===== config.mk =====
export PLATFORM = ihp-sg13g2
export DESIGN_NAME = ctrl_pipe
export DESIGN_NICKNAME = d
export VERILOG_FILES = /design/src/rtl/ctrl_pipe.sv
export SDC_FILE = /design/constraint.sdc
export NUM_CORES = 1
export LEC_CHECK = 0
export ABC_AREA = 1
export BUFFER_PORTS_ARGS = -buffer_cell sg13g2_buf_2
export CAP_MARGIN = 20
export CORE_MARGIN = 17
export CORE_UTILIZATION = 25
export CTS_CLUSTER_DIAMETER = 100
export CTS_CLUSTER_SIZE = 6
export DETAILED_ROUTE_END_ITERATION = 10
export PLACE_DENSITY = 0.41
export SYNTH_ARGS = -nofsm -noshare
export SYNTH_HDL_FRONTEND = slang
export SYNTH_SLANG_ARGS = --single-unit

===== constraint.sdc =====
create_clock -name clk -period 2.1 [get_ports clk]
set_input_delay 0.105 -clock clk [delete_from_list [all_inputs] [get_ports clk]]
set_output_delay 0.105 -clock clk [all_outputs]
set_load 0.005 [all_outputs]

===== src/rtl/ctrl_pipe.sv =====
// ctrl_pipe: control-side pipeline registers (ID/EX, EX/MEM, MEM/WB) for a
// 5-stage pipeline, with load-use hazard detection and stall/flush generation.
//
// Ports:
//   clk, reset        rising-edge clock, asynchronous active-high reset
//   id_ctrl[9:0]      decoded control bits from ID:
//                     {RegDest, Branch, MemRead, MemToReg, ALUOp1, ALUOp2,
//                      MemWrite, ALUSrc, RegWrite, Jump}
//   id_rs/rt/rd       register fields of the instruction in ID
//   ex_branch_taken   branch in EX resolved taken
//   stall             hold PC and IF/ID (combinational)
//   flush_ifid        squash IF/ID (combinational)
//   ex_*              ID/EX stage controls and register specifiers
//   mem_*             EX/MEM stage controls and destination
//   wb_*              MEM/WB stage controls and destination
//   stall_count       saturating count of stall cycles
module ctrl_pipe #(
  parameter int unsigned REG_W = 5,
  parameter int unsigned CNT_W = 16
) (
  input  logic             clk,
  input  logic             reset,
  input  logic [9:0]       id_ctrl,
  input  logic [REG_W-1:0] id_rs,
  input  logic [REG_W-1:0] id_rt,
  input  logic [REG_W-1:0] id_rd,
  input  logic             ex_branch_taken,
  output logic             stall,
  output logic             flush_ifid,
  output logic [1:0]       ex_ALUOp,
  output logic             ex_ALUSrc,
  output logic             ex_Branch,
  output logic             ex_MemRead,
  output logic [REG_W-1:0] ex_rs,
  output logic [REG_W-1:0] ex_rt,
  output logic [REG_W-1:0] ex_dest,
  output logic             mem_MemRead,
  output logic             mem_MemWrite,
  output logic             mem_MemToReg,
  output logic             mem_RegWrite,
  output logic [REG_W-1:0] mem_dest,
  output logic             wb_MemToReg,
  output logic             wb_RegWrite,
  output logic [REG_W-1:0] wb_dest,
  output logic [CNT_W-1:0] stall_count
);

  // ID/EX state
  logic [1:0]       ex_aluop_q, ex_aluop_d;
  logic             ex_alusrc_q, ex_alusrc_d;
  logic             ex_branch_q, ex_branch_d;
  logic             ex_memread_q, ex_memread_d;
  logic             ex_memwrite_q, ex_memwrite_d;
  logic             ex_memtoreg_q, ex_memtoreg_d;
  logic             ex_regwrite_q, ex_regwrite_d;
  logic [REG_W-1:0] ex_rs_q, ex_rs_d;
  logic [REG_W-1:0] ex_rt_q, ex_rt_d;
  logic [REG_W-1:0] ex_dest_q, ex_dest_d;

  // EX/MEM and MEM/WB state
  logic             mem_memread_q, mem_memwrite_q, mem_memtoreg_q, mem_regwrite_q;
  logic [REG_W-1:0] mem_dest_q;
  logic             wb_memtoreg_q, wb_regwrite_q;
  logic [REG_W-1:0] wb_dest_q;

  logic [CNT_W-1:0] stall_cnt_q, stall_cnt_d;

  logic             hazard_c;
  logic             bubble_c;
  logic [REG_W-1:0] id_dest_c;

  assign id_dest_c = id_ctrl[9] ? id_rd : id_rt;

  // Load in EX whose target feeds the instruction in ID; r0 never creates a dependency.
  assign hazard_c = ex_memread_q & (ex_rt_q != '0) &
                    ((ex_rt_q == id_rs) | (ex_rt_q == id_rt));

  // Hazard priority and next ID/EX value
  always_comb begin
    stall      = 1'b0;
    flush_ifid = 1'b0;
    bubble_c   = 1'b0;
    if (reset) begin
      bubble_c = 1'b1;
    end else if (ex_branch_taken) begin
      flush_ifid = 1'b1;
      bubble_c   = 1'b1;
    end else if (hazard_c) begin
      stall    = 1'b1;
      bubble_c = 1'b1;
    end else if (id_ctrl[0]) begin
      flush_ifid = 1'b1;
    end

    ex_aluop_d    = id_ctrl[5:4];
    ex_alusrc_d   = id_ctrl[2];
    ex_branch_d   = id_ctrl[8];
    ex_memread_d  = id_ctrl[7];
    ex_memwrite_d = id_ctrl[3];
    ex_memtoreg_d = id_ctrl[6];
    // Writes to r0 are dropped here so later stages never see them.
    ex_regwrite_d = id_ctrl[1] & (id_dest_c != '0);
    ex_rs_d       = id_rs;
    ex_rt_d       = id_rt;
    ex_dest_d     = id_dest_c;
    if (bubble_c) begin
      ex_aluop_d    = 2'b00;
      ex_alusrc_d   = 1'b0;
      ex_branch_d   = 1'b0;
      ex_memread_d  = 1'b0;
      ex_memwrite_d = 1'b0;
      ex_memtoreg_d = 1'b0;
      ex_regwrite_d = 1'b0;
      ex_rs_d       = '0;
      ex_rt_d       = '0;
      ex_dest_d     = '0;
    end
  end

  // Saturating stall counter next value
  always_comb begin
    stall_cnt_d = stall_cnt_q;
    if (stall && (stall_cnt_q != '1)) begin
      stall_cnt_d = stall_cnt_q + CNT_W'(1);
    end
  end

  // Pipeline registers; EX/MEM and MEM/WB advance unconditionally
  always_ff @(posedge clk or posedge reset) begin
    if (reset) begin
      ex_aluop_q     <= 2'b00;
      ex_alusrc_q    <= 1'b0;
      ex_branch_q    <= 1'b0;
      ex_memread_q   <= 1'b0;
      ex_memwrite_q  <= 1'b0;
      ex_memtoreg_q  <= 1'b0;
      ex_regwrite_q  <= 1'b0;
      ex_rs_q        <= '0;
      ex_rt_q        <= '0;
      ex_dest_q      <= '0;
      mem_memread_q  <= 1'b0;
      mem_memwrite_q <= 1'b0;
      mem_memtoreg_q <= 1'b0;
      mem_regwrite_q <= 1'b0;
      mem_dest_q     <= '0;
      wb_memtoreg_q  <= 1'b0;
      wb_regwrite_q  <= 1'b0;
      wb_dest_q      <= '0;
      stall_cnt_q    <= '0;
    end else begin
      ex_aluop_q     <= ex_aluop_d;
      ex_alusrc_q    <= ex_alusrc_d;
      ex_branch_q    <= ex_branch_d;
      ex_memread_q   <= ex_memread_d;
      ex_memwrite_q  <= ex_memwrite_d;
      ex_memtoreg_q  <= ex_memtoreg_d;
      ex_regwrite_q  <= ex_regwrite_d;
      ex_rs_q        <= ex_rs_d;
      ex_rt_q        <= ex_rt_d;
      ex_dest_q      <= ex_dest_d;
      mem_memread_q  <= ex_memread_q;
      mem_memwrite_q <= ex_memwrite_q;
      mem_memtoreg_q <= ex_memtoreg_q;
      mem_regwrite_q <= ex_regwrite_q;
      mem_dest_q     <= ex_dest_q;
      wb_memtoreg_q  <= mem_memtoreg_q;
      wb_regwrite_q  <= mem_regwrite_q;
      wb_dest_q      <= mem_dest_q;
      stall_cnt_q    <= stall_cnt_d;
    end
  end

  assign ex_ALUOp     = ex_aluop_q;
  assign ex_ALUSrc    = ex_alusrc_q;
  assign ex_Branch    = ex_branch_q;
  assign ex_MemRead   = ex_memread_q;
  assign ex_rs        = ex_rs_q;
  assign ex_rt        = ex_rt_q;
  assign ex_dest      = ex_dest_q;
  assign mem_MemRead  = mem_memread_q;
  assign mem_MemWrite = mem_memwrite_q;
  assign mem_MemToReg = mem_memtoreg_q;
  assign mem_RegWrite = mem_regwrite_q;
  assign mem_dest     = mem_dest_q;
  assign wb_MemToReg  = wb_memtoreg_q;
  assign wb_RegWrite  = wb_regwrite_q;
  assign wb_dest      = wb_dest_q;
  assign stall_count  = stall_cnt_q;

endmodule

===== ihp-sg13g2_excerpts/config.mk =====
# Some lines of ihp-sg13g2/config.mk
# The design's config.mk overrides what is set with ?=.
export DONT_USE_CELLS += \
sg13g2_lgcp_1 \
sg13g2_sighold \
sg13g2_slgcp_1 \
sg13g2_dfrbp_2
export MIN_ROUTING_LAYER    ?= Metal2
export MAX_ROUTING_LAYER    ?= Metal5

===== ihp-sg13g2_excerpts/tech.lef =====
# Some lines of ihp-sg13g2/lef/sg13g2_tech.lef
LAYER Metal1
  TYPE ROUTING ;
  DIRECTION HORIZONTAL ;
  PITCH 0.42 ;
  WIDTH 0.16 ;
END Metal1
LAYER Metal2
  TYPE ROUTING ;
  DIRECTION VERTICAL ;
  PITCH 0.48 ;
  WIDTH 0.20 ;
END Metal2
LAYER Metal3
  TYPE ROUTING ;
  DIRECTION HORIZONTAL ;
  PITCH 0.42 ;
  WIDTH 0.20 ;
END Metal3
LAYER Metal4
  TYPE ROUTING ;
  DIRECTION VERTICAL ;
  PITCH 0.48 ;
  WIDTH 0.20 ;
END Metal4
LAYER Metal5
  TYPE ROUTING ;
  DIRECTION HORIZONTAL ;
  PITCH 0.42 ;
  WIDTH 0.20 ;
END Metal5
# Some lines of ihp-sg13g2/lef/sg13g2_stdcell.lef
SITE CoreSite
  CLASS CORE ;
  SIZE 0.48 BY 3.78 ;
END CoreSite

===== ihp-sg13g2_excerpts/setRC.tcl =====
# Some lines of ihp-sg13g2/setRC.tcl
# Resistance in kohm and capacitance in pF, per um of wire. Final timing uses extracted values instead.
set_layer_rc -layer Metal2 -resistance 2.53519E-03 -capacitance 1.69121E-04
set_layer_rc -layer Metal3 -resistance 1.54329E-03 -capacitance 1.82832E-04
set_layer_rc -layer Metal4 -resistance 6.31424E-04 -capacitance 1.66454E-04
set_layer_rc -layer Metal5 -resistance 6.84051E-04 -capacitance 8.57431E-05
set_wire_rc -signal -resistance 2.07259E-03 -capacitance 1.73072E-04
set_wire_rc -clock -resistance 2.48603E-03 -capacitance 1.44812E-04

===== ihp-sg13g2_excerpts/cells.lib =====
/* An excerpt, not the whole library; the values are those that the flow read. It holds, for a
   selection of cell families, the type with the most total area after synthesis of the first run.
   It also covers part of the worst setup path after synthesis of the first run. Delay tables are
   given for some arcs of that path, cut to the rows and columns near its slews and loads.
   Everything else is left out. */
/* ihp-sg13g2/lib/sg13g2_stdcell_typ_1p20V_25C.lib */
library (sg13g2_stdcell_typ_1p20V_25C) {
  delay_model : table_lookup;
  capacitive_load_unit (1,pf);
  leakage_power_unit : "1pW";
  time_unit : "1ns";
  voltage_unit : "1V";
  nom_temperature : 25;
  nom_voltage : 1.2;
  operating_conditions (sg13g2_stdcell_typ_1p20V_25C) {
    process : 1;
    temperature : 25;
    voltage : 1.2;
  }
  lu_table_template (TIMING_DELAY_7x7ds1) {
    variable_1 : input_net_transition;
    variable_2 : total_output_net_capacitance;
  }
  cell (sg13g2_buf_8) {
    area : 23.5872;
    pin (X) {
      direction : "output";
      function : "A";
      max_capacitance : 2.4;
      timing () {
        related_pin : "A";
        timing_sense : positive_unate;
        timing_type : combinational;
        cell_rise (TIMING_DELAY_7x7ds1) {
          index_1 ("0.0186, 0.0966");
          index_2 ("0.001, 0.1872");
          values ( \
            "0.0558704, 0.128711", \
            "0.0936785, 0.167695" \
          );
        }
      }
    }
    pin (A) {
      direction : "input";
      capacitance : 0.00856578;
      rise_capacitance : 0.00870885;
      fall_capacitance : 0.00842272;
    }
  }
  cell (sg13g2_dfrbpq_1) {
    area : 48.9888;
    cell_leakage_power : 510.516;
    pin (Q) {
      direction : "output";
      function : "IQ";
      max_capacitance : 0.3;
      timing () {
        related_pin : "CLK";
        timing_sense : non_unate;
        timing_type : rising_edge;
        cell_rise (TIMING_DELAY_7x7ds1) {
          index_1 ("0.0186, 0.0966");
          index_2 ("0.001, 0.0234, 0.039");
          values ( \
            "0.156312, 0.221556, 0.264872", \
            "0.193883, 0.259702, 0.303134" \
          );
        }
      }
    }
    pin (CLK) {
      direction : "input";
      capacitance : 0.00276968;
      rise_capacitance : 0.00296935;
      fall_capacitance : 0.00253673;
    }
    pin (D) {
      direction : "input";
      capacitance : 0.00141962;
      rise_capacitance : 0.00140953;
      fall_capacitance : 0.00142972;
    }
    pin (RESET_B) {
      direction : "input";
      capacitance : 0.00508666;
      rise_capacitance : 0.00509659;
      fall_capacitance : 0.00507838;
    }
    ff (IQ,IQN) {
      clear : "RESET_B'";
      clocked_on : "CLK";
      next_state : "D";
    }
  }
  cell (sg13g2_nand2_1) {
    area : 7.2576;
    cell_leakage_power : 81.2456;
    pin (Y) {
      direction : "output";
      function : "!(A*B)";
      max_capacitance : 0.3;
    }
    pin (A) {
      direction : "input";
      capacitance : 0.00288593;
      rise_capacitance : 0.00292764;
      fall_capacitance : 0.00284422;
    }
    pin (B) {
      direction : "input";
      capacitance : 0.00297812;
      rise_capacitance : 0.00309603;
      fall_capacitance : 0.0028602;
    }
  }
  cell (sg13g2_nand2_2) {
    area : 10.8864;
    pin (Y) {
      direction : "output";
      function : "!(A*B)";
      max_capacitance : 0.6;
      timing () {
        related_pin : "A";
        timing_sense : negative_unate;
        timing_type : combinational;
        cell_fall (TIMING_DELAY_7x7ds1) {
          index_1 ("0.0186, 0.0966, 0.174");
          index_2 ("0.001, 0.0468, 0.078");
          values ( \
            "0.027759, 0.128487, 0.194985", \
            "0.0486642, 0.169885, 0.237191", \
            "0.0604594, 0.205843, 0.277278" \
          );
        }
      }
    }
    pin (A) {
      direction : "input";
      capacitance : 0.00559162;
      rise_capacitance : 0.00568422;
      fall_capacitance : 0.00549903;
    }
    pin (B) {
      direction : "input";
      capacitance : 0.00571313;
      rise_capacitance : 0.00595231;
      fall_capacitance : 0.00547395;
    }
  }
  cell (sg13g2_nand4_1) {
    area : 10.8864;
    pin (Y) {
      direction : "output";
      function : "!(A*B*C*D)";
      max_capacitance : 0.3;
      timing () {
        related_pin : "A";
        timing_sense : negative_unate;
        timing_type : combinational;
        cell_fall (TIMING_DELAY_7x7ds1) {
          index_1 ("0.0186, 0.0966, 0.174");
          index_2 ("0.001, 0.0234, 0.039");
          values ( \
            "0.0571422, 0.23621, 0.358715", \
            "0.0832838, 0.269501, 0.392465", \
            "0.101703, 0.302745, 0.426483" \
          );
        }
      }
    }
    pin (A) {
      direction : "input";
      capacitance : 0.00287103;
      rise_capacitance : 0.00290247;
      fall_capacitance : 0.00283958;
    }
    pin (B) {
      direction : "input";
      capacitance : 0.00301034;
      rise_capacitance : 0.00310698;
      fall_capacitance : 0.00291369;
    }
    pin (C) {
      direction : "input";
      capacitance : 0.00302907;
      rise_capacitance : 0.00313842;
      fall_capacitance : 0.00291972;
    }
    pin (D) {
      direction : "input";
      capacitance : 0.00299934;
      rise_capacitance : 0.00312127;
      fall_capacitance : 0.00287742;
    }
  }
  cell (sg13g2_nor2b_1) {
    area : 9.072;
    cell_leakage_power : 130.258;
    pin (Y) {
      direction : "output";
      function : "!(A+!B_N)";
      max_capacitance : 0.3;
    }
    pin (A) {
      direction : "input";
      capacitance : 0.00292348;
      rise_capacitance : 0.00299738;
      fall_capacitance : 0.00284958;
    }
    pin (B_N) {
      direction : "input";
      capacitance : 0.00226593;
      rise_capacitance : 0.00229613;
      fall_capacitance : 0.00223574;
    }
  }
  cell (sg13g2_nor3_2) {
    area : 16.3296;
    pin (Y) {
      direction : "output";
      function : "!(A+B+C)";
      max_capacitance : 0.6;
      timing () {
        related_pin : "C";
        timing_sense : negative_unate;
        timing_type : combinational;
        cell_rise (TIMING_DELAY_7x7ds1) {
          index_1 ("0.0186, 0.0966, 0.174, 0.3294");
          index_2 ("0.001, 0.0468");
          values ( \
            "0.0462979, 0.253526", \
            "0.0695274, 0.282839", \
            "0.0837911, 0.313448", \
            "0.103388, 0.372808" \
          );
        }
      }
    }
    pin (A) {
      direction : "input";
      capacitance : 0.00575969;
      rise_capacitance : 0.00569391;
      fall_capacitance : 0.00582547;
    }
    pin (B) {
      direction : "input";
      capacitance : 0.0057518;
      rise_capacitance : 0.00575015;
      fall_capacitance : 0.00575344;
    }
    pin (C) {
      direction : "input";
      capacitance : 0.00557185;
      rise_capacitance : 0.00574315;
      fall_capacitance : 0.00540054;
    }
  }
}

# Yosys cells after proc, flatten, opt, wreduce, memory -nomap -nowiden
# Index checks and enable logic that the tools add are counted.
[op_classes] shifts=0 muxes=20 n_bitwise=4 n_lt_le_gt_ge=0 eq_ne=3 multipliers=0 reduce_logical=3 n_div=0 addsub=1
[op_table] op="two-way mux 5 bit" count=4
[op_table] op="adder 16 x 1 -> 16 bit, second input constant" count=1
[op_table] op="inequality test 16 bit, second input constant" count=1
[op_table] op="two-way mux 1 bit" count=15
[op_table] op="equality test 5 bit" count=2
[op_table] op="nonzero test 5 bit" count=2
[op_table] op="bitwise AND 1 bit" count=3
[op_table] op="two-way mux 2 bit" count=1
[op_table] op="logical AND 1 bit" count=1
[op_table] op="bitwise OR 1 bit" count=1
[totals] in_bits=28 latch_bits=0 romBits=0 ramBits=0 word_cells=50 out_inout_bits=54 regBits=55 n_memories=0

# Longest topological paths before layout
# Gate-level depths: netlist of the first run.
[logic_depth] depth_word=7 ltp_mapped=11

# Worst setup path after synthesis of the first run
# Ideal clock, no wire load.
[synth_path] path_type="register to register" startpoint="reg stall_cnt_q[0], in the netlist stall_count[0]" endpoint="reg stall_cnt_q[5], in the netlist stall_count[5]" setup_ns=0.118 synth_period_minus_slack_ns=1.688 path_stages_with_launch=12 n_path_buf=1 required_ns=1.982 t_arrival_ns=1.570 setup_slack_ns=0.412 path_cell_list="dfrbpq_1 -> nand2_2 -> nor3_2 -> nand4_1 -> nor3_2 -> nand3_1 -> nor3_2 -> nand3_1 -> nand2_2 -> buf_8 -> nand2_2 -> nand2_1"
[synth_between] elab_chain_cells=2
[synth_rtl] element="start: declaration" line="66" text="logic [CNT_W-1:0] stall_cnt_q, stall_cnt_d;"
[synth_rtl] element="start signal: assignment" line="169" text="stall_cnt_q <= stall_cnt_d;"
[synth_rtl] element="parallel branches: the longest is 2 deep, another holds adder 16 x 1 -> 16 bit"
# Several ways; the timed one is not identified.
# A chain may end at the register's enable or synchronous reset.

# Worst setup path after layout of the first run
[layout_path] startpoint="reg stall_cnt_q[0], in the netlist stall_count[0]" endpoint="reg stall_cnt_q[6], in the netlist stall_count[6]"
# Same word-level chain as after synthesis.

# The excerpt's cells in the synthesized netlist of the first run
[synth_cells_by_type] lib_cell="dfrbpq_1" count=55 total_area_um2=2694.4
[synth_cells_by_type] lib_cell="nand2_1" count=29 total_area_um2=210.5
[synth_cells_by_type] lib_cell="nor2b_1" count=18 total_area_um2=163.3
[synth_cells_by_type] lib_cell="nand2_2" count=12 total_area_um2=130.6
[synth_cells_by_type] lib_cell="nor3_2" count=3 total_area_um2=49.0
[synth_cells_by_type] lib_cell="nand4_1" count=3 total_area_um2=32.7
[synth_cells_by_type] lib_cell="buf_8" count=1 total_area_um2=23.6
[synth_cells_by_type] lib_cell="types not in the excerpt (16)" count=101 total_area_um2=870.8
[synth_cells_by_type] lib_cell="all cells" count=222 total_area_um2=4174.8

# Slew, load and delay along the worst setup path after synthesis of the first run
# Ideal clock, no wire load.
[synth_launch] path_type="register to register" launch_clock_arrival_ns=0.0000
[synth_arcs] lib_cell="dfrbpq_1" arc="CLK to Q" edges="rise to rise" input_transition_ns=0.0000 load_pF=0.0254 cell_delay_ns=0.2179 out_arrival_ns=0.2179
[synth_arcs] lib_cell="nand2_2" arc="A to Y" edges="rise to fall" input_transition_ns=0.1110 load_pF=0.0136 cell_delay_ns=0.0855 out_arrival_ns=0.3034
[synth_arcs] lib_cell="nor3_2" arc="C to Y" edges="fall to rise" input_transition_ns=0.0669 load_pF=0.0137 cell_delay_ns=0.1190 out_arrival_ns=0.4224
[synth_arcs] lib_cell="nand4_1" arc="A to Y" edges="rise to fall" input_transition_ns=0.1262 load_pF=0.0159 cell_delay_ns=0.2176 out_arrival_ns=0.6400
[synth_arcs] lib_cell="nor3_2" arc="C to Y" edges="fall to rise" input_transition_ns=0.2137 load_pF=0.0141 cell_delay_ns=0.1575 out_arrival_ns=0.7975
[synth_arcs] lib_cell="nand3_1" arc="A to Y" edges="rise to fall" input_transition_ns=0.1484 load_pF=0.0156 cell_delay_ns=0.1844 out_arrival_ns=0.9820
[synth_arcs] lib_cell="nor3_2" arc="C to Y" edges="fall to rise" input_transition_ns=0.1640 load_pF=0.0118 cell_delay_ns=0.1358 out_arrival_ns=1.1178
[synth_arcs] lib_cell="nand3_1" arc="A to Y" edges="rise to fall" input_transition_ns=0.1287 load_pF=0.0166 cell_delay_ns=0.1845 out_arrival_ns=1.3023
[synth_arcs] lib_cell="nand2_2" arc="A to Y" edges="fall to rise" input_transition_ns=0.1686 load_pF=0.0204 cell_delay_ns=0.0954 out_arrival_ns=1.3977
[synth_arcs] lib_cell="buf_8" arc="A to X" edges="rise to rise" input_transition_ns=0.0772 load_pF=0.0568 cell_delay_ns=0.1064 out_arrival_ns=1.5040
[synth_arcs] lib_cell="nand2_2" arc="A to Y" edges="rise to fall" input_transition_ns=0.0436 load_pF=0.0028 cell_delay_ns=0.0388 out_arrival_ns=1.5428
[synth_arcs] lib_cell="nand2_1" arc="A to Y" edges="fall to rise" input_transition_ns=0.0305 load_pF=0.0014 cell_delay_ns=0.0272 out_arrival_ns=1.5700
[synth_capture] t_arrival_ns=1.5700 required_ns=1.9815 setup_slack_ns=0.4115

==> results of run 1 <==
how the worst max path moves through the flow:
stage                     end  slack, ns           start  cells past startpoint
2_1_floorplan  stall_count[5]       0.41  stall_count[0]                     11
3_3_place_gp   stall_count[1]       0.30  stall_count[0]                     11
3_5_place_dp   stall_count[6]       0.19  stall_count[0]                     11
4_1_cts        stall_count[6]       0.17  stall_count[0]                     11
5_1_grt        stall_count[6]       0.02  stall_count[0]                     12
6_report       stall_count[6]       0.25  stall_count[0]                     12
stage by stage:
step | power (mW) | hold WS [ns] | utilization, % | std cells | cell area, µm²
6_report | 1.94 | 0.0238 | 32.9 | 334 | 5280
5_1_grt | 2.01 | 0.00480 | 32.9 | 334 | 5280
4_1_cts | 1.96 | 0.000190 | 32.0 | 325 | 5130
3_5_place_dp | 1.57 | 0.184 | 31.1 | 315 | 5000
3_3_place_gp | 1.57 | 0.186 | 31.1 | 315 | 5000
2_1_floorplan | 1.51 | 0.184 | - | 222 | 4170
where the power goes:
| part | switching (mW) | total (mW) | internal [mW] |
|---|---|---|---|
| sequential | 0.00940 | 1.45 | 1.44 |
| combinational | 0.0500 | 0.106 | 0.0559 |
| clock | 0.223 | 0.383 | 0.160 |
| total | 0.282 | 1.94 | 1.66 |
registers in the layout, summed over array words and instances (netlist names):
name and flops:
ex_memwrite_q 1, ex_ALUSrc 1, mem_MemRead 1, ex_memtoreg_q 1, mem_RegWrite 1, ex_rt 5, stall_count 16, wb_RegWrite 1
wb_MemToReg 1, ex_ALUOp 2, ex_regwrite_q 1, ex_MemRead 1, ex_dest 5, mem_MemToReg 1, ex_rs 5, wb_dest 5
mem_MemWrite 1, ex_Branch 1, mem_dest 5
Yosys cell counts:
master	instances
a21oi_1	6
a221oi_1	2
a22oi_1	3
and2_1	1
buf_1	5
buf_2	1
buf_8	1
dfrbpq_1	55
inv_1	26
nand2_1	29
nand2_2	12
nand2b_1	1
nand3_1	16
nand3b_1	1
nand4_1	3
nor2_1	17
nor2b_1	18
nor3_1	2
nor3_2	3
nor4_1	2
o21ai_1	6
xnor2_1	6
xor2_1	6
layout make-up:
cell class                 count  area, µm²  share of cell area [%]
clock buffer                   9        131                    2.48
clock inverter                 1       5.44                   0.103
multi-input combinational    134       1270                    24.1
inverter                      26        142                    2.68
sequential                    55       2690                    51.1
timing repair buffer         109       1030                    19.6
cell families after synthesis:
group / count (synthesis) / share of synthesized area [%]
AO/OA/AOI/OAI: 17 / 4.08
AND/OR/NAND/NOR: 105 / 22.2
XOR/XNOR: 12 / 4.17
flip-flops: 55 / 64.5
buffers and inverters: 33 / 5.04
what timing repair did:
item                                    CTS  global route
hold endpoints to repair                  0             8
endpoints found under the setup margin    0             7
hold buffers                              0             8
setup buffers                             0             1
cells in the final DEF (no fill, tap or decap):
cell           instances
buf_2                 81
dfrbpq_1              55
nand2_1               29
inv_1                 27
nor2b_1               18
buf_1                 18
nor2_1                17
nand3_1               16
nand2_2               12
buf_4                 10
dlygate4sd3_1          8
xor2_1                 6
xnor2_1                6
a21oi_1                6
o21ai_1                6
nor3_2                 3
nand4_1                3
a22oi_1                3
a221oi_1               2
nor4_1                 2
nor3_1                 2
nand2b_1               1
and2_1                 1
nand3b_1               1
buf_8                  1
worst min-delay path, stage by stage:
cell	delay [ns]
buf_2	0.06
inv_1	0.03
nor3_1	0.03
layer usage:
layer | share of wire [%] | vias to the layer above | wire, µm
Metal4 | 0.15 | 0 | 13
Metal5 | 0 | - | 0
Metal1 | - | 976 | -
Metal2 | 51 | 779 | 4370
Metal3 | 49 | 6 | 4220
==> impl_metrics.py, run 1 <==
metrics = {
    "drt": {
        "post_drt_wl_per_cell_um": 25.8,
        "drt_iter0_markers": 62,
        "ant_nets": 0,
        "route.vias.total": 1761,
        "drt-total-wl_mm": 8.60,
        "firstDrtPassIters": 4,
        "vias_per_cell": 5.27,
        "drc": 0,
    },
    "flow_run": {
        "maxCapViolCount": 0,
    },
    "hold_path": {
        "hold_end": "ex_regwrite_q",
        "worstHoldPathType": "in2reg",
        "min_from": "id_ctrl[1]",
        "holdPathStages": 3,
    },
    "global_routing": {
        "antenna_found_initial": 0,
        "grt.overflow.total": 0,
        "grt_pass1_wl_mm": 13.1,
        "grt_use_metal2_pct": 10.0,
        "grtUsagemetal3_pct": 8.10,
        "track_usage_pct": 4.49,
        "top_usage_layer": "Metal2",
        "grt_pass1_vias": 1951,
        "grt_use_metal4_pct": 0,
        "grt_max_degree": 9,
    },
    "worst_setup_path": {
        "endpoint_kind": "flip-flop",
        "cp_cell_sequence": "nand2_2 > nor3_2 > nand4_1 > nor3_2 > nand3_1 > buf_4 > nor3_2 > nand3_1 > buf_1 > buf_1 > nand3_1 > nand2_1",
        "required_ns": 2.23,
        "critPathMaxFanout": 7,
        "regToRegSetupSlack_ns": 0.25,
        "r2r_end": "stall_count[6]",
        "path_delay_family": "simple AND/OR/NAND/NOR gates",
        "timing.rr.start": "stall_count[0]",
        "critPathSlowestCell": "dfrbpq_1",
        "critPathKind": "reg2reg",
        "start_kind": "flip-flop",
        "arrival_ns": 1.98,
        "cp.buffers_inverters": 3,
        "cp_slowest_stage_delay_ns": 0.25,
        "r2r_cells": 12,
    },
    "timing": {
        "finalSetupViolations": 0,
        "rsz0062_at_grt": "no",
        "max_freq_ghz": 0.540,
        "fin_ws_ns": 0.246,
        "slew-limit-headroom_pct": 91.5,
        "worst-slew-pin-transition_ns": 0.214,
        "fin_crit_sh_pct": 88.3,
        "maxSlewViolCount": 0,
        "drv_fanout": 0,
        "tns_ns": 0,
        "period_needed_ns": 1.85,
        "finClkSkew_ns": 0.00395,
        "hold_viol_final": 0,
    },
    "yosys": {
        "seq_area_frac_synth_pct": 64.5,
        "synth.area.top_cells": "dfrbpq_1 65%, nand2_1 5.0%, nor2b_1 3.9%",
        "synth_top_cell_by_area": "dfrbpq_1",
        "synth_area_um2": 4170,
        "yosys_register_bits": 55,
        "syn-mean-instance-area_um2": 18.8,
        "synth_cell_type_count": 23,
        "synth_nets": 250,
        "synth_warnings": 1,
        "synth_top_area_share_pct": 64.5,
        "syn_inst": 222,
    },
    "cts": {
        "cts_tree": "built",
        "cts-resized-gates": 0,
        "cts_sinks": 55,
        "root_buffer": "buf_4",
        "htreeDepth": 3,
        "numCtsBuffers": 9,
        "clk_pin_slew_worst_paths_ns": 0.05,
        "clock_path_buffers": 2,
        "insertion_delay_ns": 0.23,
    },
    "floorplanning": {
        "num_tap_cells": 0,
        "io_pins": 82,
        "die-area_um2": 26600,
        "die_w_um": 163,
        "core_area_um2": 16000,
        "fp.dieH_um": 163,
        "start_util_pct": 26.0,
        "rows": 33,
    },
    "final_layout": {
        "num_antenna_cells": 0,
        "finalNetCount": 363,
        "n_fill_cell": 1077,
        "area_growth_pct": 26.4,
        "drive_above_1_share_pct": 32.0,
    },
    "power": {
        "ir_drop_mv": 3.07,
        "p_per_area_nw_per_um2": 368,
        "p_leak_nw": 694,
    },
    "placed_design": {
        "dp_hpwl_mm": 6.95,
        "place_ws_ns": 0.192,
        "port_buffers": 81,
        "place_congestion": 0.530,
    },
    "status": {
        "status": "finished clean",
    },
}
No activity file was read; power rests on OpenSTA's default activity.
==> run 2: changes to the inputs <==
--- a/config.mk
+++ b/config.mk
@@ -5,13 +5,12 @@
 export SDC_FILE = /design/constraint.sdc
 export NUM_CORES = 1
 export LEC_CHECK = 0
-export ABC_AREA = 1
 export BUFFER_PORTS_ARGS = -buffer_cell sg13g2_buf_2
 export CAP_MARGIN = 20
 export CORE_MARGIN = 17
 export CORE_UTILIZATION = 25
 export CTS_CLUSTER_DIAMETER = 100
-export CTS_CLUSTER_SIZE = 6
+export CTS_CLUSTER_SIZE = 4
 export DETAILED_ROUTE_END_ITERATION = 10
 export PLACE_DENSITY = 0.41
 export SYNTH_ARGS = -nofsm -noshare
==> run 2 against run 1 <==
Core utilization down 0.92 points. Area after synthesis down 1.2%. Total power up 0.85%. Cell count down 7.2%. Sequential share of layout area up 1.7 points. Clock skew up 0.0032 ns. Via count down 4.3%. Design area down 3.2%. Sequential power about the same.
==> impl_metrics.py, run 2 <==
metrics = {
    "status": {
        "status": "finished clean",
    },
    "placed_design": {
        "place_area_um2": 4890,
        "dp_hpwl_mm": 6.84,
        "port_buffers": 81,
        "place_inst": 295,
        "place_ws_ns": 0.641,
        "place_congestion": 0.483,
    },
    "final_layout": {
        "layoutNonFillerInstCount": 310,
        "area.sequential_um2": 2690,
        "area_growth_pct": 23.8,
        "multi_input_area_um2": 1200,
        "largest_register_ffs": 16,
        "finalNetCount": 339,
        "final_cell_mix": "81 x buf_2, 55 x dfrbpq_1, 33 x nor2_1",
        "num_antenna_cells": 0,
        "stdcell_area_um2": 5110,
        "final_util_pct": 32.0,
        "final_common_cell": "buf_2",
        "n_fill_cell": 1076,
        "drive_above_1_share_pct": 30.0,
    },
    "power": {
        "p_seq_share_pct": 74.1,
        "internal-power_mw": 1.65,
        "p_leak_nw": 698,
        "comb_power_share_pct": 6.2,
        "p_switching_uw": 303,
        "p_sw_share_pct": 15.5,
        "p_per_area_nw_per_um2": 383,
        "clkPwrFrac_pct": 19.7,
        "ir_drop_mv": 2.20,
    },
    "yosys": {
        "synth_xor_area_share_pct": 8.09,
        "synth_top_cell_by_area": "dfrbpq_1",
        "yosys_register_bits": 55,
        "synth_cell_type_count": 27,
        "synth.area.top_cells": "dfrbpq_1 65%, xor2_1 6.3%, nor2_1 5.8%",
        "synth_nets": 233,
        "syn-mean-instance-area_um2": 20.1,
        "syn_inst": 205,
        "synth_area_um2": 4130,
        "yosys.area_share.simple_pct": 16.7,
        "synth_commonest_cells": "55 x dfrbpq_1, 33 x nor2_1, 27 x inv_1",
        "yosysMostFrequentCell": "dfrbpq_1",
        "synthFlopType": "dfrbpq_1",
        "synth_top_area_share_pct": 65.3,
        "synth-compound-area-share_pct": 3.82,
        "seq_area_frac_synth_pct": 65.3,
        "synth_comb_area_leader": "simple AND/OR/NAND/NOR gates",
        "muxShareOfSynthArea_pct": 0.440,
        "synth_warnings": 1,
    },
    "worst_setup_path": {
        "path_delay_family": "compound AO/OA/AOI/OAI gates",
        "critPathKind": "reg2reg",
        "required_ns": 2.22,
        "cp_cell_sequence": "xor2_1 > nor3_2 > a22oi_1 > o21ai_1 > buf_1 > buf_1 > nor2_1",
        "arrival_ns": 1.58,
        "endpoint_kind": "flip-flop",
        "critPathMaxFanout": 8,
        "timing.rr.start": "ex_rt[2]",
        "critPathSlowestCell": "o21ai_1",
        "cp.buffers_inverters": 2,
        "cp.depth": 7,
        "crit_top_cell": "buf_1",
        "start_kind": "flip-flop",
        "r2r_cells": 7,
        "cp_slowest_stage_delay_ns": 0.33,
        "regToRegSetupSlack_ns": 0.64,
        "crit_start": "ex_rt[2]",
    },
    "floorplanning": {
        "fp.dieH_um": 162,
        "core_area_um2": 16000,
        "die_w_um": 162,
        "start_util_pct": 25.8,
        "num_tap_cells": 0,
        "io_pins": 82,
        "rows": 33,
        "die-area_um2": 26400,
    },
    "hold_path": {
        "holdPathStages": 3,
        "min_from": "id_ctrl[1]",
        "worstHoldPathType": "in2reg",
    },
    "global_routing": {
        "grt_pass1_wl_mm": 13.3,
        "antenna_found_initial": 0,
        "grt.overflow.total": 0,
        "track_usage_pct": 4.66,
        "grt_max_degree": 9,
        "grt_pass1_vias": 1907,
    },
    "drt": {
        "drt_iter0_markers": 67,
        "drc": 0,
        "vias_per_cell": 5.44,
        "firstDrtPassIters": 4,
        "drt-total-wl_mm": 8.63,
        "route.vias.total": 1686,
        "post_drt_wl_per_cell_um": 27.8,
        "ant_nets": 0,
    },
    "timing": {
        "fin_ws_ns": 0.645,
        "drv_fanout": 0,
        "max_freq_ghz": 0.687,
        "slew-limit-headroom_pct": 85.9,
        "worst-slew-pin-transition_ns": 0.355,
        "finClkSkew_ns": 0.00716,
        "tns_ns": 0,
        "period_needed_ns": 1.46,
        "rsz0062_at_grt": "no",
        "maxSlewViolCount": 0,
        "finalSetupViolations": 0,
        "fin_crit_sh_pct": 69.3,
        "hold_viol_final": 0,
    },
    "cts": {
        "clk_pin_slew_worst_paths_ns": 0.05,
        "root_buffer": "buf_4",
        "clock_path_buffers": 2,
        "cts_tree": "built",
        "cts_setup_buffers": 0,
        "htreeDepth": 3,
        "numCtsBuffers": 9,
        "cts_sinks": 55,
        "insertion_delay_ns": 0.24,
    },
    "flow_run": {
        "maxCapViolCount": 0,
    },
}
-- run 2: final cells by class --
| cell class | count | share of cell area (%) |
|---|---|---|
| repair buffers | 102 | 18.3 |
| flip-flops and latches | 55 | 52.7 |
| multi-input cells | 116 | 23.5 |
| clock buffers | 9 | 2.56 |
| inverters | 27 | 2.88 |
| clock inverters | 1 | 0.107 |
-- run 2: logic make-up after synthesis --
kind of cell,after synthesis
AO/OA/AOI/OAI,16
XOR/XNOR,23
buffers and inverters,34
flip-flops,55
multiplexers,1
AND/OR/NAND/NOR,76
-- run 2: worst register-to-register path, delay by kind of cell, from the launching register on --
| kind | cells | stage delay (ns) |
|---|---|---|
| xor+xnor | 1 | 0.13 |
| flops | 1 | 0.23 |
| compound gates | 2 | 0.47 |
| simple gates | 2 | 0.18 |
| buf+inv | 2 | 0.35 |
-- run 2: repair_timing --
item                                   CTS  global route
gates resized for setup                  0             0
hold buffers                             4             1
endpoints found under the hold margin    4             1
-- run 2: path summary, 6_finish.rpt --
path                              endpoint
min                          ex_regwrite_q
max                               ex_rs[3]
max reg2reg                       ex_rs[3]
min in group asynchronous  stall_count[11]
max in group asynchronous       wb_dest[0]
min reg2reg                   mem_MemWrite
-- run 2: routing by layer --
metal	GRT usage [%]	vias up	wire [µm]
Metal1	-	927	-
Metal2	12.1	740	4910
Metal3	7.09	19	3640
Metal4	0	0	76
Metal5	0	-	0
-- run 2: through the flow --
step | power [mW] | hold WS, ns
6_report | 1.96 | 0.0184
5_1_grt | 2.03 | 0.000311
4_1_cts | 1.99 | 0.00131
3_5_place_dp | 1.59 | 0.185
3_3_place_gp | 1.59 | 0.185
2_1_floorplan | 1.52 | 0.184
-- run 2: power groups by stage --
stage	logic, mW	clock network, mW	registers [mW]
3_5_place_dp	0.119	0	1.47
5_1_grt	0.138	0.446	1.45
3_3_place_gp	0.120	0	1.47
6_report	0.122	0.386	1.45
2_1_floorplan	0.0500	0	1.47
4_1_cts	0.124	0.413	1.45
==> run 3: changes to the inputs <==
==> constraint.sdc (replaced) <==
create_clock -name clk -period 1.5 [get_ports clk]
set_input_delay 0.075 -clock clk [delete_from_list [all_inputs] [get_ports clk]]
set_output_delay 0.075 -clock clk [all_outputs]
set_load 0.005 [all_outputs]
==> run 3 against run 2 <==
Clock skew fell by 0.0015 ns. Sequential share of layout area fell by 1.5 points. Maximum frequency rose by 8.0%. Critical endpoint is now stall_count[10].
==> impl_metrics.py, run 3 (synthesis gave the netlist of run 2 again) <==
metrics = {
    "floorplanning": {
        "rows": 33,
        "io_pins": 82,
        "fp.dieH_um": 162,
        "die_w_um": 162,
        "num_tap_cells": 0,
        "start_util_pct": 25.8,
        "die-area_um2": 26400,
        "core_area_um2": 16000,
    },
    "drt": {
        "wl_metal2_mm": 5.13,
        "route.metal4.wl_um": 117,
        "route.vias.total": 1719,
        "drc": 0,
        "firstDrtPassIters": 4,
        "drt_iter0_markers": 76,
        "ant_nets": 0,
        "wl_metal3_mm": 3.47,
        "drt-total-wl_mm": 8.72,
        "vias_per_cell": 5.36,
        "post_drt_wl_per_cell_um": 27.1,
    },
    "final_layout": {
        "largest_register_ffs": 16,
        "stdcell_area_um2": 5260,
        "drive_above_1_share_pct": 29.6,
        "final_common_cell": "buf_2",
        "finalNetCount": 350,
        "area_growth_pct": 27.4,
        "num_antenna_cells": 0,
        "final_cell_mix": "83 x buf_2, 55 x dfrbpq_1, 33 x nor2_1",
    },
    "timing": {
        "max_freq_ghz": 0.742,
        "maxSlewViolCount": 0,
        "hold_viol_final": 0,
        "period_needed_ns": 1.35,
        "finClkSkew_ns": 0.00562,
        "slew-limit-headroom_pct": 90.0,
        "drv_fanout": 0,
        "fin_crit_sh_pct": 89.8,
        "worst-slew-pin-transition_ns": 0.251,
        "hold_slack_ns": 0.0142,
        "rsz0062_at_grt": "no",
        "tns_ns": 0,
        "finalSetupViolations": 0,
    },
    "cts": {
        "insertion_delay_ns": 0.23,
        "htreeDepth": 3,
        "numCtsBuffers": 9,
        "clock_path_buffers": 2,
        "cts_tree": "built",
        "root_buffer": "buf_4",
        "clk_pin_slew_worst_paths_ns": 0.05,
        "cts_sinks": 55,
        "cts_setup_buffers": 0,
    },
    "global_routing": {
        "antenna_found_initial": 0,
        "track_usage_pct": 4.62,
        "grt_max_degree": 9,
        "grt.overflow.total": 0,
        "grt_pass1_vias": 1878,
        "grt_pass1_wl_mm": 13.2,
    },
    "placed_design": {
        "port_buffers": 81,
        "place_area_um2": 4920,
        "dp_hpwl_mm": 6.80,
        "place_congestion": 0.479,
    },
    "status": {
        "status": "finished clean",
    },
    "worst_setup_path": {
        "start_kind": "flip-flop",
        "critPathMaxFanout": 8,
        "arrival_ns": 1.45,
        "cp_cell_sequence": "xor2_1 > nor4_1 > a22oi_1 > buf_1 > nor4_1 > xor2_1",
        "critPathSlowestCell": "dfrbpq_1",
        "required_ns": 1.61,
        "cp_slowest_stage_delay_ns": 0.26,
        "endpoint_kind": "flip-flop",
        "critPathKind": "reg2reg",
    },
    "flow_run": {
        "maxCapViolCount": 0,
    },
    "hold_path": {
        "worstHoldPathType": "in2reg",
    },
    "power": {
        "p_per_area_nw_per_um2": 524,
        "p_leak_nw": 690,
        "ir_drop_mv": 3.19,
    },
}
[run 3: area by class of cell]
cell class	count	area, µm²
Clock buffer	9	131
Clock inverter	1	5.44
Fill cell	1076	10700
Inverter	27	147
Multi-Input combinational cell	116	1200
Sequential cell	55	2690
Timing Repair Buffer	113	1080
[run 3: what timing repair did]
action / 4_1_cts / 5_1_grt
hold buffers: 12 / 0
endpoints found under the hold margin: 12 / 0
resized for setup: 0 / 0
[run 3: worst paths after layout]
check	startpoint	depth (start not counted)	slack [ns]	end
min in group asynchronous	reset	2	0.22	ex_rt[3]
min reg2reg	ex_memtoreg_q	0	0.20	mem_MemToReg
max in group asynchronous	reset	4	0.86	ex_rs[0]
max reg2reg	ex_rt[1]	6	0.15	stall_count[10]
max	ex_rt[1]	6	0.15	stall_count[10]
min	id_rs[3]	3	0.01	ex_rs[3]
[run 3: metrics by stage]
step | utilization [%] | instances | worst slack [ns] | power [mW]
floorplan | - | 205 | 0.254 | 2.13
global placement | 30.8 | 299 | 0.122 | 2.23
detailed placement | 30.8 | 299 | 0.144 | 2.23
CTS | 32.9 | 321 | 0.119 | 2.79
global route | 32.9 | 321 | 0.00364 | 2.86
finish | 32.9 | 321 | 0.153 | 2.76
[run 3: routing by layer]
metal / vias up / global-route usage [%] / part of all wire (%)
Metal1: 946 / - / -
Metal2: 749 / 12.6 / 59
Metal3: 24 / 6.56 / 40
Metal4: 0 / 0 / 1.3
Metal5: - / 0 / 0
[run 3: where the power goes]
part	internal [mW]	total, mW	switching [mW]
sequential	2.01	2.03	0.0170
combinational	0.0913	0.183	0.0920
clock	0.224	0.543	0.319
[run 3: critical path: cells and delay by family, from the launching register on]
kind / cells / cell delay, ns
AND/OR/NAND/NOR: 2 / 0.37
buffers and inverters: 1 / 0.17
flip-flops: 1 / 0.26
AO/OA/AOI/OAI: 1 / 0.15
XOR/XNOR: 2 / 0.27
